## config.mk

```make
export PLATFORM = ihp-sg13g2
export DESIGN_NAME = mod_counter_arbiter
export DESIGN_NICKNAME = d
export VERILOG_FILES = /design/src/rtl/mod_counter_arbiter.sv
export SDC_FILE = /design/constraint.sdc
export NUM_CORES = 1
export LEC_CHECK = 0
export BUFFER_PORTS_ARGS = -buffer_cell sg13g2_buf_4
export CAP_MARGIN = 5
export CORE_UTILIZATION = 52
export DETAILED_ROUTE_END_ITERATION = 10
export PLACE_DENSITY = 0.79
export RECOVER_POWER = 25
export SYNTH_ARGS = -nofsm -noshare
export SYNTH_HDL_FRONTEND = slang
export SYNTH_SLANG_ARGS = --single-unit
```

## constraint.sdc

```tcl
create_clock -name clk -period 1.44 [get_ports clk]
set_clock_uncertainty 0.1 [all_clocks]
set_input_delay 0.216 -clock clk [delete_from_list [all_inputs] [get_ports clk]]
set_output_delay 0.216 -clock clk [all_outputs]
set_load 0.01 [all_outputs]
```

## src/rtl/mod_counter_arbiter.sv

```systemverilog
// mod_counter_arbiter: round-robin sharing of one mod-N up-counter among
// four requesters. The owner counts 0..its latched limit, gets a one-cycle
// done pulse, and the counter is released after a one-cycle gap.
module mod_counter_arbiter #(
    parameter int WIDTH = 3,
    parameter int NREQ  = 4   // must stay 4: pointer and owner are 2 bits wide
) (
    input  logic                    clk,
    input  logic                    rst,
    input  logic [NREQ-1:0]         req,
    input  logic [NREQ*WIDTH-1:0]   limit,
    input  logic                    hold,
    output logic [NREQ-1:0]         gnt,
    output logic [WIDTH-1:0]        count,
    output logic [NREQ-1:0]         done,
    output logic                    busy
);

    localparam logic [1:0] S_IDLE = 2'd0;
    localparam logic [1:0] S_RUN  = 2'd1;
    localparam logic [1:0] S_DONE = 2'd2;

    logic [1:0]       state;
    logic [1:0]       ptr_q;    // highest-priority requester for next arbitration
    logic [1:0]       own_q;    // index of the current owner
    logic [WIDTH-1:0] lim_q;    // terminal count captured at grant
    logic [1:0]       sel;
    logic             found;

    // Pick the first requester with req set, scanning upward from ptr_q.
    always_comb begin
        logic [1:0] cand;
        sel   = '0;
        found = 1'b0;
        cand  = '0;
        for (int k = 0; k < NREQ; k++) begin
            cand = ptr_q + 2'(k);
            if (!found && req[cand]) begin
                sel   = cand;
                found = 1'b1;
            end
        end
    end

    // Grant/run/done sequencing and the shared counter.
    always_ff @(posedge clk) begin
        if (!rst) begin
            state <= S_IDLE;
            gnt   <= '0;
            count <= '0;
            done  <= '0;
            busy  <= 1'b0;
            ptr_q <= '0;
            own_q <= '0;
            lim_q <= '0;
        end else begin
            done <= '0;
            case (state)
                S_IDLE: begin
                    if (found) begin
                        gnt        <= '0;
                        gnt[sel]   <= 1'b1;
                        own_q      <= sel;
                        lim_q      <= limit[sel*WIDTH +: WIDTH];
                        count      <= '0;
                        busy       <= 1'b1;
                        state      <= S_RUN;
                    end
                end
                S_RUN: begin
                    if (!req[own_q]) begin
                        // Owner withdrew: release without a done pulse.
                        gnt   <= '0;
                        count <= '0;
                        busy  <= 1'b0;
                        ptr_q <= own_q + 2'd1;
                        state <= S_IDLE;
                    end else if (hold) begin
                        // Paused: keep everything as is.
                    end else if (count == lim_q) begin
                        gnt         <= '0;
                        count       <= '0;
                        busy        <= 1'b0;
                        done[own_q] <= 1'b1;
                        ptr_q       <= own_q + 2'd1;
                        state       <= S_DONE;
                    end else begin
                        count <= count + 1'b1;
                    end
                end
                S_DONE: begin
                    // done clears via the default above; gap cycle before re-arbitration.
                    state <= S_IDLE;
                end
                default: begin
                    state <= S_IDLE;
                    gnt   <= '0;
                    count <= '0;
                    busy  <= 1'b0;
                end
            endcase
        end
    end

endmodule

```

# Word-level counts from Yosys, hierarchy flattened
# Cells that the tools add are included.
[classes]
add_sub_neg = 5
mul = 1
div_mod_pow = 0
order_cmp = 8
eq_ne = 8
shifts = 1
muxes = 45
bitwise = 5
n_reduce_logical = 15
[op_table]
columns = ["op", "n"]
rows = [
  ["$mux W2", 11],
  ["$lt A2 B3 Y1 const B", 6],
  ["$mux W4", 4],
  ["$mux W1", 15],
  ["$mux W3", 4],
  ["$pmux W4 S3", 1],
  ["$shiftx A12 B5 Y3", 1],
  ["$bmux W1 S2", 5],
  ["$pmux W3 S3", 1],
  ["$reduce_and A3 Y1", 3],
  ["$ne A3 B3 Y1 const B", 2],
  ["$logic_and A1 B1 Y1", 5],
  ["$not A1 Y1", 5],
  ["$reduce_or A5 Y1", 1],
  ["$add A2 B1 Y2 const B", 2],
  ["$add A2 B2 Y2 const B", 2],
  ["$demux W1 S2", 2],
  ["$ge A2 B1 Y1 const B", 2],
  ["$mul A2 B2 Y4 const B", 1],
  ["$ne A2 B2 Y1 const B", 2],
  ["$pmux W2 S2", 1],
  ["$reduce_and A4 Y1", 1],
  ["$add A3 B1 Y3 const B", 1],
  ["$eq A3 B3 Y1", 1],
  ["7 further kinds", 9],
]
[word_totals]
ff_bits = 21
latch_bits = 0
ram_bits = 0
mem_bits_ro = 0
wordCells = 96
mem_count = 0

# Logic depth before layout (Yosys ltp)
# Gate-level depths: netlist (run 1).
[logic_depth]
word_depth = 18
mapped_depth = 7

# Least setup slack after synthesis (run 1)
# OpenSTA, ideal clock, no wires.
[synth_path]
path_kind = "input to register"
start = "input req[2]"
end = "register lim_q[1]"
setup_ns = 0.123
arrival_time_ns = 0.954
setup_slack_ns = 0.264
path_stages = 7
path_cell_list = "nor2b_1 nor4_1 a21o_1 buf_8 mux4_1 a21oi_1 nor2_1"
[synth_between]
elab_chain_cells = 14
word_cells_on_any_way = 25
classes_between = "mul: 1; shift: 1; mux: 16; reduce/logical: 7"
[synth_rtl]
columns = ["element", "line", "source"]
rows = [
  ["start: declaration", "10", "input logic [NREQ-1:0] req,"],
  ["$bmux W1 S2", "38", "if (!found && req[cand]) begin"],
  ["$mux W1 (not written as such)", "38", ""],
  ["$mux W1", "38", ""],
  ["$logic_not A1 Y1", "38", ""],
  ["$logic_and A1 B1 Y1", "38", ""],
  ["$mux W1", "38", ""],
  ["$logic_not A1 Y1", "38", ""],
  ["$logic_and A1 B1 Y1", "38", ""],
  ["$mux W1", "38", ""],
  ["$logic_not A1 Y1", "38", ""],
  ["$logic_and A1 B1 Y1", "38", ""],
  ["$mux W2", "38", ""],
  ["$mul A2 B2 Y4", "64", "lim_q <= limit[sel*WIDTH +: WIDTH];"],
  ["$shiftx A12 B5 Y3", "64", ""],
  ["end signal: assignment", "64", ""],
  ["end: declaration", "26", "logic [WIDTH-1:0] lim_q;"],
]
# Parallel ways exist; a longest one is shown, timed or not. The select of a mux whose other input is x is not followed.
# A chain may end at the register's enable or synchronous reset.

# Final worst setup path (run 1)
[layout_path]
start = "register count[0]"
end = "register ptr_q[1]"
[layout_between]
elab_chain_cells = 3
[layout_rtl]
columns = ["element", "line", "source"]
rows = [
  ["start: declaration", "14", "output logic [WIDTH-1:0] count,"],
  ["start signal: assignment", "88", "count <= count + 1'b1;"],
  ["$eq A3 B3 Y1", "80", "end else if (count == lim_q) begin"],
  ["$ne A2 B1 Y1 (no source line)", "n/a", ""],
  ["$reduce_and A3 Y1 (no source line)", "n/a", ""],
  ["end signal: assignment", "76", "ptr_q <= own_q + 2'd1;"],
  ["end signal: assignment", "85", "ptr_q <= own_q + 2'd1;"],
  ["end: declaration", "24", "logic [1:0] ptr_q;"],
]
# No other way between the ends.

==> results of run 1 <==
sequential cells by signal, summed over array words and instances (netlist names):
name	count
busy	1
gnt	4
done	4
lim_q	3
own_q	2
ptr_q	2
count	3
state	2
worst paths after layout:
path              slack, ps        to  startpoint  cells after the start
setup / recovery        140  ptr_q[1]    count[0]                      6
hold / removal           90      busy         rst                      2
setup reg to reg        140  ptr_q[1]    count[0]                      6
hold reg to reg         200    gnt[0]      gnt[0]                      2
stage by stage:
step                hold WS (ps)  cell area (sq um)  power, mW
detailed placement           195               2680       1.07
floorplan                    201               2280       1.01
CTS                         84.0               2750       1.27
global route                63.3               2740       1.31
global placement             192               2680       1.07
finish                      92.2               2740       1.26
cell usage in the layout, fill, tap and decap left out, types with 3 or more instances in the layout:
cell           count
buf_2              5
nor2b_1            6
inv_1             16
a21oi_1           13
dlygate4sd2_1      7
nor2_1            13
buf_1              6
nand4_1            5
o21ai_1            9
nor3_1             3
dfrbpq_1          21
tiehi             21
mux4_1             4
buf_4             22
xor2_1             4
nand2_1            6
layer usage:
metal / global-route usage, % / part of all wire (%)
Metal2: 16.0 / 54
Metal3: 9.01 / 43
Metal4: 0 / 2.7
Metal5: 0 / 0.29
cell type report:
cell class / count / area, sq um
clock inverters: 3 / 16.3
inverters: 13 / 70.8
tie cells: 21 / 152
fillers: 184 / 1090
multi-input cells: 85 / 960
repair buffers: 35 / 464
flip-flops and latches: 21 / 1030
clock buffers: 5 / 45.4
cells by family (layout without fill, tap and decap cells):
group,Yosys count,in the layout,share of synthesized area (%)
mux,6,6,8.85
buf+inv,17,56,6.38
simple gates,49,49,21.8
other cells,1,21,0.340
xor+xnor,5,5,3.40
compound gates,25,25,11.0
flops,21,21,48.3
power breakdown:
group / switching, mW / total, mW / internal, mW
sequential: 0.0173 / 0.847 / 0.830
clock: 0.126 / 0.201 / 0.0756
combinational: 0.0994 / 0.209 / 0.110
==> run metrics, run 1 <==
I/O Buffers=30; buffers from clock root to sink, at most=2; CP Buf/Inv Count=1; H-tree depth=2; Synth area leaders=dfrbpq_1 (48%), mux4_1 (7.1%), a21oi_1 (5.5%); Ys Warns=1; min Tclk post-route=1300 ps; CP Data Required Time=1420 ps; Primary FF master, synth=dfrbpq_1; post-route non-filler standard cell count=183; TritonCTS clock tree=done; Synth cell types=30; Vias=999; DRC errors left=0; # Taps=0; Hold WC Path Type=in -> reg; Metal2 wire length=2.05 mm; post-synth top area share=48.3%; Sink Count=21; nets=201; Core Util, Final=71.4%; Critical-path top delay cell=dfrbpq_1; Final ANT Viol Nets=0; Final setup viols=0; core area=0.00383 sq mm; family with the most delay on the worst path=flip-flops; # IOs=31; row count=16; initial antenna violation count=0; Slew Limit Headroom=88.4%; Hold-fix buffers, CTS=0; Crit. End Element=flip-flop; CTS root buf=buf_2; gr usage total=6.03%; Largest stage delay, worst path=270 ps; Critical Path AT=1290 ps; Critical Path Start Type=flip-flop; number of global-route vias before repair=992; Yosys top cell by area=dfrbpq_1; Tightest Pin Transition=291 ps; Area Growth Syn to Fin=28.4%; Skew-Pair Late Insertion Delay=200 ps; Max Freq=766 MHz; Avg WL per Cell=20.6 microns; Iteration-0 DRC Markers=56; CP cell instances=xor2_1, nor4_2, inv_1, a21oi_1, mux2_1, nor2_1; Inserted Clock Buffers=5; Pleak=83.1 nW; Post-CTS Setup Repair Bufs=0; post-route clock period utilization=90.6%; Hold Vio Cnt, Final=0; Post-Synthesis Cells=124; setup total negative slack=0 ps; grt total ovfl=0; Vias per Instance=5.46; syn avg cell area=17.2 sq um; dpl ws=47.4 ps; type of the worst setup path=reg -> reg; pins over their fanout limit=0; Max Fanout on Critical Path=7; Final Max Slew Viols=0; final wirelength=3.76 mm; PwrDens=459 mW/mm^2; share of layout cells above drive strength 1=16.9%; status=finished clean; total die area=0.00981 sq mm; Clock Pin Slew Worst Setup and Hold Paths=70 ps; max-cap check violation count=0; height of the die=99.0 microns; most common cell in the synthesized netlist=dfrbpq_1; Seq/Total Area, Yosys=48.3%; Synth Register Bits=21; CTS-repair resized insts=0; Setup WS post-layout=135 ps; worst vdd ir=0.00212 V; 1st-pass router iterations=4; Metal4 wire length=103 microns; pin count of the biggest net entering global routing=9; Initial Util=55.6%; Syn Std Cell Area=0.00213 sq mm; GP Congestion=0.541; diode count=0; Metal3 wire len=1.60 mm; dpl cells=175; die width=99.0 microns; RSZ-0062 raised after global routing=false; post-DP HPWL=3.14 mm; Post-synth top cells=dfrbpq_1 (21), a21oi_1 (13), inv_1 (13), nor2_1 (13), o21ai_1 (9); global-route wire length before repair=6.16 mm
No activity file was read; power rests on OpenSTA's default activity.
==> inputs of run 2 (changes only) <==
- ABC_AREA: unset -> 1
- PLACE_DENSITY: 0.79 -> 0.76
==> run metrics, run 2 <==
status=finished clean; Critical Path Start Type=flip-flop; Sink Count=21 (unchanged); H-tree depth=2 (unchanged); I/O Buffers=30 (unchanged); gr usage total=6.72% (+0.69 points); Int Pwr=1.73 mW (+70%); Setup WS post-layout=3.74 ps (-131 ps); post-route clock period utilization=99.7% (+9.1 points); GP Congestion=0.506 (-6.5%); Ys Warns=1 (unchanged); TritonCTS clock tree=done; Fillers=220 (+20%); multi-input combinational cell area=0.00140 sq mm (+46%); Vias per Instance=5.27 (-3.6%); max-cap check violation count=0 (unchanged); Yosys top cell by area=dfrbpq_1; 1st-pass router iterations=4 (unchanged); share of layout cells above drive strength 1=30.4% (+13 points); CP Data Required Time=1410 ps (about the same); Tightest Pin Transition=175 ps (-116 ps); Largest stage delay, worst path=210 ps (-60 ps); die width=106 microns (+6.6%); Largest regs=done (4), gnt (4); Hold Vio Cnt, Final=0 (unchanged); CP cell instances=buf_8, inv_8, nand2_1, nand2_2, nand2_2, nand2_2, o21ai_1, nand2_2, buf_2, nor2_2, a21oi_2, nor2b_2, nor2_1; row count=18 (+2); number of global-route vias before repair=1,357 (+37%); Inserted Clock Buffers=5 (unchanged); initial antenna violation count=0 (unchanged); Max Fanout on Critical Path=8 (+1); Crit. End Element=flip-flop; Slew Limit Headroom=93.0% (+4.6 points); CTS root buf=buf_4; most frequent cells in the layout=buf_4 (30), buf_1 (30), nand2_1 (28), inv_1 (23), nand3_1 (23); # IOs=31 (unchanged); # Taps=0 (unchanged); Seq/Total Area, Yosys=39.7% (-8.6 points); Flop pwr share=39.3% (-28 points); Pleak=102 nW (+22%); nets=301 (+50%); Post-synth top cells=nand2_1 (39), inv_1 (23), nand3_1 (23), dfrbpq_1 (21); cell area after layout=0.00353 sq mm (+29%); P_sw=0.999 mW (+310%); final wirelength=5.60 mm (+49%); total chip power=2.73 mW (+120%); Post-Synthesis Cells=196 (+58%); Hold-fix buffers, CTS=0 (unchanged); RSZ-0062 raised after global routing=true; Hold WC Path Type=in -> reg; pins over their fanout limit=0 (unchanged); grt total ovfl=0 (unchanged); Syn Std Cell Area=0.00259 sq mm (+22%); total die area=0.0112 sq mm (+14%); pin count of the biggest net entering global routing=9 (unchanged); Area after DPL=0.00317 sq mm (+18%); DRC errors left=0 (unchanged); Core Util, Final=74.0% (+2.6 points); min Tclk post-route=1440 ps (+131 ps); post-synth top area share=39.7% (-8.6 points); Switching Fraction=36.6% (+17 points); setup total negative slack=0 ps (unchanged); Final ANT Viol Nets=0 (unchanged); Synth area leaders=dfrbpq_1 (40%), nand2_1 (11%), nand3_1 (8.0%); Final Max Slew Viols=0 (unchanged); worst vdd ir=0.00799 V (+280%); CP most frequent cell=nand2_2; height of the die=106 microns (+6.6%); Reg area=0.00103 sq mm (+0.53%); combinational share of power=50.5% (+34 points); Synth cell types=26 (-13%); buffers from clock root to sink, at most=2 (unchanged); Max Freq=696 MHz (-9.1%); Final setup viols=0 (unchanged); dpl ws=-56.3 ps (-104 ps); type of the worst setup path=reg -> reg; Iteration-0 DRC Markers=129 (+130%); PwrDens=773 mW/mm^2 (+68%); syn avg cell area=13.2 sq um (-23%); Clock Power Share=10.2% (-5.8 points); diode count=0 (unchanged); most common cell in the synthesized netlist=nand2_1; global-route wire length before repair=8.17 mm (+33%); Primary FF master, synth=dfrbpq_1; Critical-path top delay cell=dfrbpq_2; Skew-Pair Late Insertion Delay=190 ps (about the same); Clock Pin Slew Worst Setup and Hold Paths=50 ps (-20 ps); core area=0.00477 sq mm (+24%); Vias=1,490 (+49%); Critical Path AT=1410 ps (+120 ps); Area Growth Syn to Fin=36.2%; post-DP HPWL=3.97 mm (+26%); Synth Register Bits=21 (unchanged); Avg WL per Cell=19.8 microns (-3.7%); Initial Util=54.4% (-1.3 points)
[run 2: area by class of cell]
cell class | count | area share (%)
clock buffers | 5 | 2.06
clock inverters | 3 | 0.462
inverters | 26 | 4.62
multi-input cells | 144 | 39.6
flip-flops and latches | 21 | 29.3
tie cells | 21 | 4.32
repair buffers | 63 | 19.7
[run 2: worst max-delay path, delay by kind of cell, from the launching register on]
kind	cells	cell delay, ps
DFF	1	210
buffers and inverters	3	230
AOI/OAI and AO/OA	2	190
and+or+nand+nor	8	590
[run 2: power by group through the flow]
stage               combinational (mW)  sequential [mW]  clock, mW
finish                            1.38             1.07      0.278
global route                      1.51             1.09      0.309
CTS                               1.12             1.07      0.286
detailed placement                1.07             1.08          0
global placement                  1.02             1.08          0
floorplan                        0.837             1.07          0
[run 2: path summary, 6_finish.rpt]
path / start / to / slack [ps] / depth (start not counted)
max reg2reg: ptr_q[0] / lim_q[2] / 4 / 13
min reg2reg: gnt[1] / gnt[1] / 190 / 2
min: rst / ptr_q[1] / 110 / 3
max: ptr_q[0] / lim_q[2] / 4 / 13
[run 2: timing repair]
action / 4_1_cts / 5_1_grt
gates resized for setup: 2 / 27
setup buffers: 4 / 20
cloned: 0 / 0
pin swaps: 2 / 22
endpoints found under the setup margin: 3 / 13
[run 2: cells by family (layout without fill, tap and decap cells)]
family                    Yosys count  in the layout  synth area share (%)
xor gates and xnor gates            6              6                  3.36
and+or+nand+nor                   113            113                  38.1
other                               1             21                 0.280
AOI/OAI and AO/OA                  25             25                  8.96
buffers and inverters              30             97                  9.59
DFF                                21             21                  39.7
[run 2: stage by stage]
stage	cells	hold WS, ps
after floorplan	216	196
after global placement	252	187
after detailed placement	252	187
after CTS	264	103
after global routing	283	111
final	283	111
[run 2: metal layers]
metal / GRT usage [%] / routed length (microns) / up-vias
Metal1: - / - / 794
Metal5: 0 / 0 / -
Metal3: 9.64 / 2120 / 62
Metal2: 18.1 / 3150 / 634
Metal4: 0.310 / 329 / 0
==> inputs of run 3 (changes only) <==
- SETUP_SLACK_MARGIN: unset -> 0.3
==> run metrics, run 3 (synthesis gave the netlist of run 2 again) <==
Skew-Pair Late Insertion Delay=190 ps (about the same); diode count=0 (unchanged); Vias per Instance=5.38 (+2.2%); 1st-pass router iterations=4 (unchanged); # IOs=31 (unchanged); min Tclk post-route=1450 ps (+14.2 ps); # Taps=0 (unchanged); cell area after layout=0.00362 sq mm (+2.4%); Sink Count=21 (unchanged); number of global-route vias before repair=1,469 (+8.3%); dpl ws=-63.9 ps (-7.61 ps); share of layout cells above drive strength 1=35.0% (+4.6 points); most common cell after layout, fill and taps aside=buf_4; Tightest Pin Transition=170 ps (-5.11 ps); type of the worst setup path=reg -> reg; GP Congestion=0.514 (+1.6%); Critical-path top delay cell=dfrbpq_2; PwrDens=775 mW/mm^2 (+0.31%); pin count of the biggest net entering global routing=9 (unchanged); family with the most delay on the worst path=simple AND/OR/NAND/NOR gates; Hold-fix buffers, CTS=0 (unchanged); Vias=1,539 (+3.3%); Metal3 wire len=2.17 mm (+2.4%); total die area=0.0112 sq mm (unchanged); most frequent cells in the layout=buf_4 (31), nand2_1 (25), buf_1 (25), nand2_2 (23), nand3_1 (23); post-route non-filler standard cell count=286 (+1.1%); Largest stage delay, worst path=210 ps (about the same); post-route clock period utilization=101% (+0.99 points); I/O Buffers=30 (unchanged); top sig layer=Metal4; height of the die=106 microns (unchanged); final wirelength=5.51 mm (-1.6%); Setup WS post-layout=-10.5 ps (-14.2 ps); Avg WL per Cell=19.3 microns (-2.7%); CP Buf/Inv Count=3 (unchanged); Clock Pin Slew Worst Setup and Hold Paths=50 ps (about the same); buffers from clock root to sink, at most=2 (unchanged); global-route wire length before repair=8.61 mm (+5.4%); pins over their fanout limit=0 (unchanged); Crit. End Element=flip-flop; CTS root buf=buf_4; die width=106 microns (unchanged); DRC errors left=0 (unchanged); Initial Util=54.4% (unchanged); row count=18 (unchanged); CP cell instances=buf_8, xnor2_1, nor2_2, buf_1, a21oi_2, nand2_2, nor2_2, buf_1, nand3_1, nand3_1, nor2b_1, nor2_1; Hold WC Path Type=in -> reg; Pleak=98.6 nW (-3.1%); Metal2 wire length=3.01 mm (-4.5%); violated checks=negative setup slack; Area Growth Syn to Fin=39.5%; TritonCTS clock tree=done; core area=0.00477 sq mm (unchanged); Critical Path AT=1420 ps (about the same); nets=304 (+1.0%); status=complete, but fails checks; Largest regs=done (4), gnt (4); Area after DPL=0.00317 sq mm (unchanged); RSZ-0062 raised after global routing=true; Critical Path Start Type=flip-flop; Max Freq=689 MHz (-0.98%); Final Max Slew Viols=0 (unchanged); gr usage total=6.98% (+0.26 points); Inserted Clock Buffers=5 (unchanged); Iteration-0 DRC Markers=132 (+2.3%); Hold Vio Cnt, Final=0 (unchanged); Final setup viols=3 (+3); Metal4 wire length=328 microns (-0.30%); CP Data Required Time=1410 ps (about the same); max-cap check violation count=0 (unchanged); worst vdd ir=0.0112 V (+40%); Final ANT Viol Nets=0 (unchanged); Slew Limit Headroom=93.2% (+0.20 points); post-DP HPWL=4.01 mm (+1.2%); dpl cells=249 (-1.2%); initial antenna violation count=0 (unchanged); grt total ovfl=0 (unchanged); Max Fanout on Critical Path=5 (-3); H-tree depth=2 (unchanged)
## run 3: cell types whose count changed in the layout (fill, tap and decap cells not counted), moves of 2 or more
| cell | change |
|---|---|
| nand2_2 | +3 |
| buf_2 | +5 |
| buf_8 | +2 |
| inv_1 | -2 |
| buf_1 | -5 |
| dfrbpq_1 | -2 |
| dfrbpq_2 | +2 |
| nand2_1 | -3 |
## run 3: final timing paths
| path | from | end | slack [ps] | cells past startpoint |
|---|---|---|---|---|
| max | ptr_q[0] | lim_q[2] | -10 | 12 |
| min | rst | ptr_q[1] | 120 | 3 |
| max reg2reg | ptr_q[0] | lim_q[2] | -10 | 12 |
| min reg2reg | gnt[2] | gnt[2] | 200 | 2 |
## run 3: final cells by class
cell class	count	area, sq um
multi-input cells	144	1400
clock buffers	5	72.6
tie cells	21	152
fillers	217	1150
flip-flops and latches	21	1040
inverters	26	171
repair buffers	66	766
clock inverters	3	16.3
## run 3: repair_timing
action,CTS,global route
pin swaps,20,9
setup buffers,21,8
setup endpoints to repair,19,20
gates resized for setup,29,9
## run 3: layer usage
| metal | track usage (%) | vias to the layer above |
|---|---|---|
| Metal3 | 9.83 | 71 |
| Metal4 | 0.0443 | 0 |
| Metal5 | 0 | - |
| Metal2 | 19.3 | 670 |
| Metal1 | - | 798 |
## run 3: tightest hold or removal path: stages
cell and delay [ps]:
buf_4 60, inv_2 50, nor3_1 50
## run 3: metrics by stage
stage,TNS [ps],power (mW),utilization [%],hold slack (ps)
floorplan,0,1.92,-,196
global placement,0,2.14,66.6,187
detailed placement,-167,2.18,66.6,188
CTS,0,2.69,73.8,101
global route,-484,2.98,75.8,110
finish,-15.0,2.80,75.8,118
## run 3: power breakdown
group          internal, mW  switching, mW
clock network         0.134          0.136
registers             0.996         0.0866
logic                 0.668          0.782
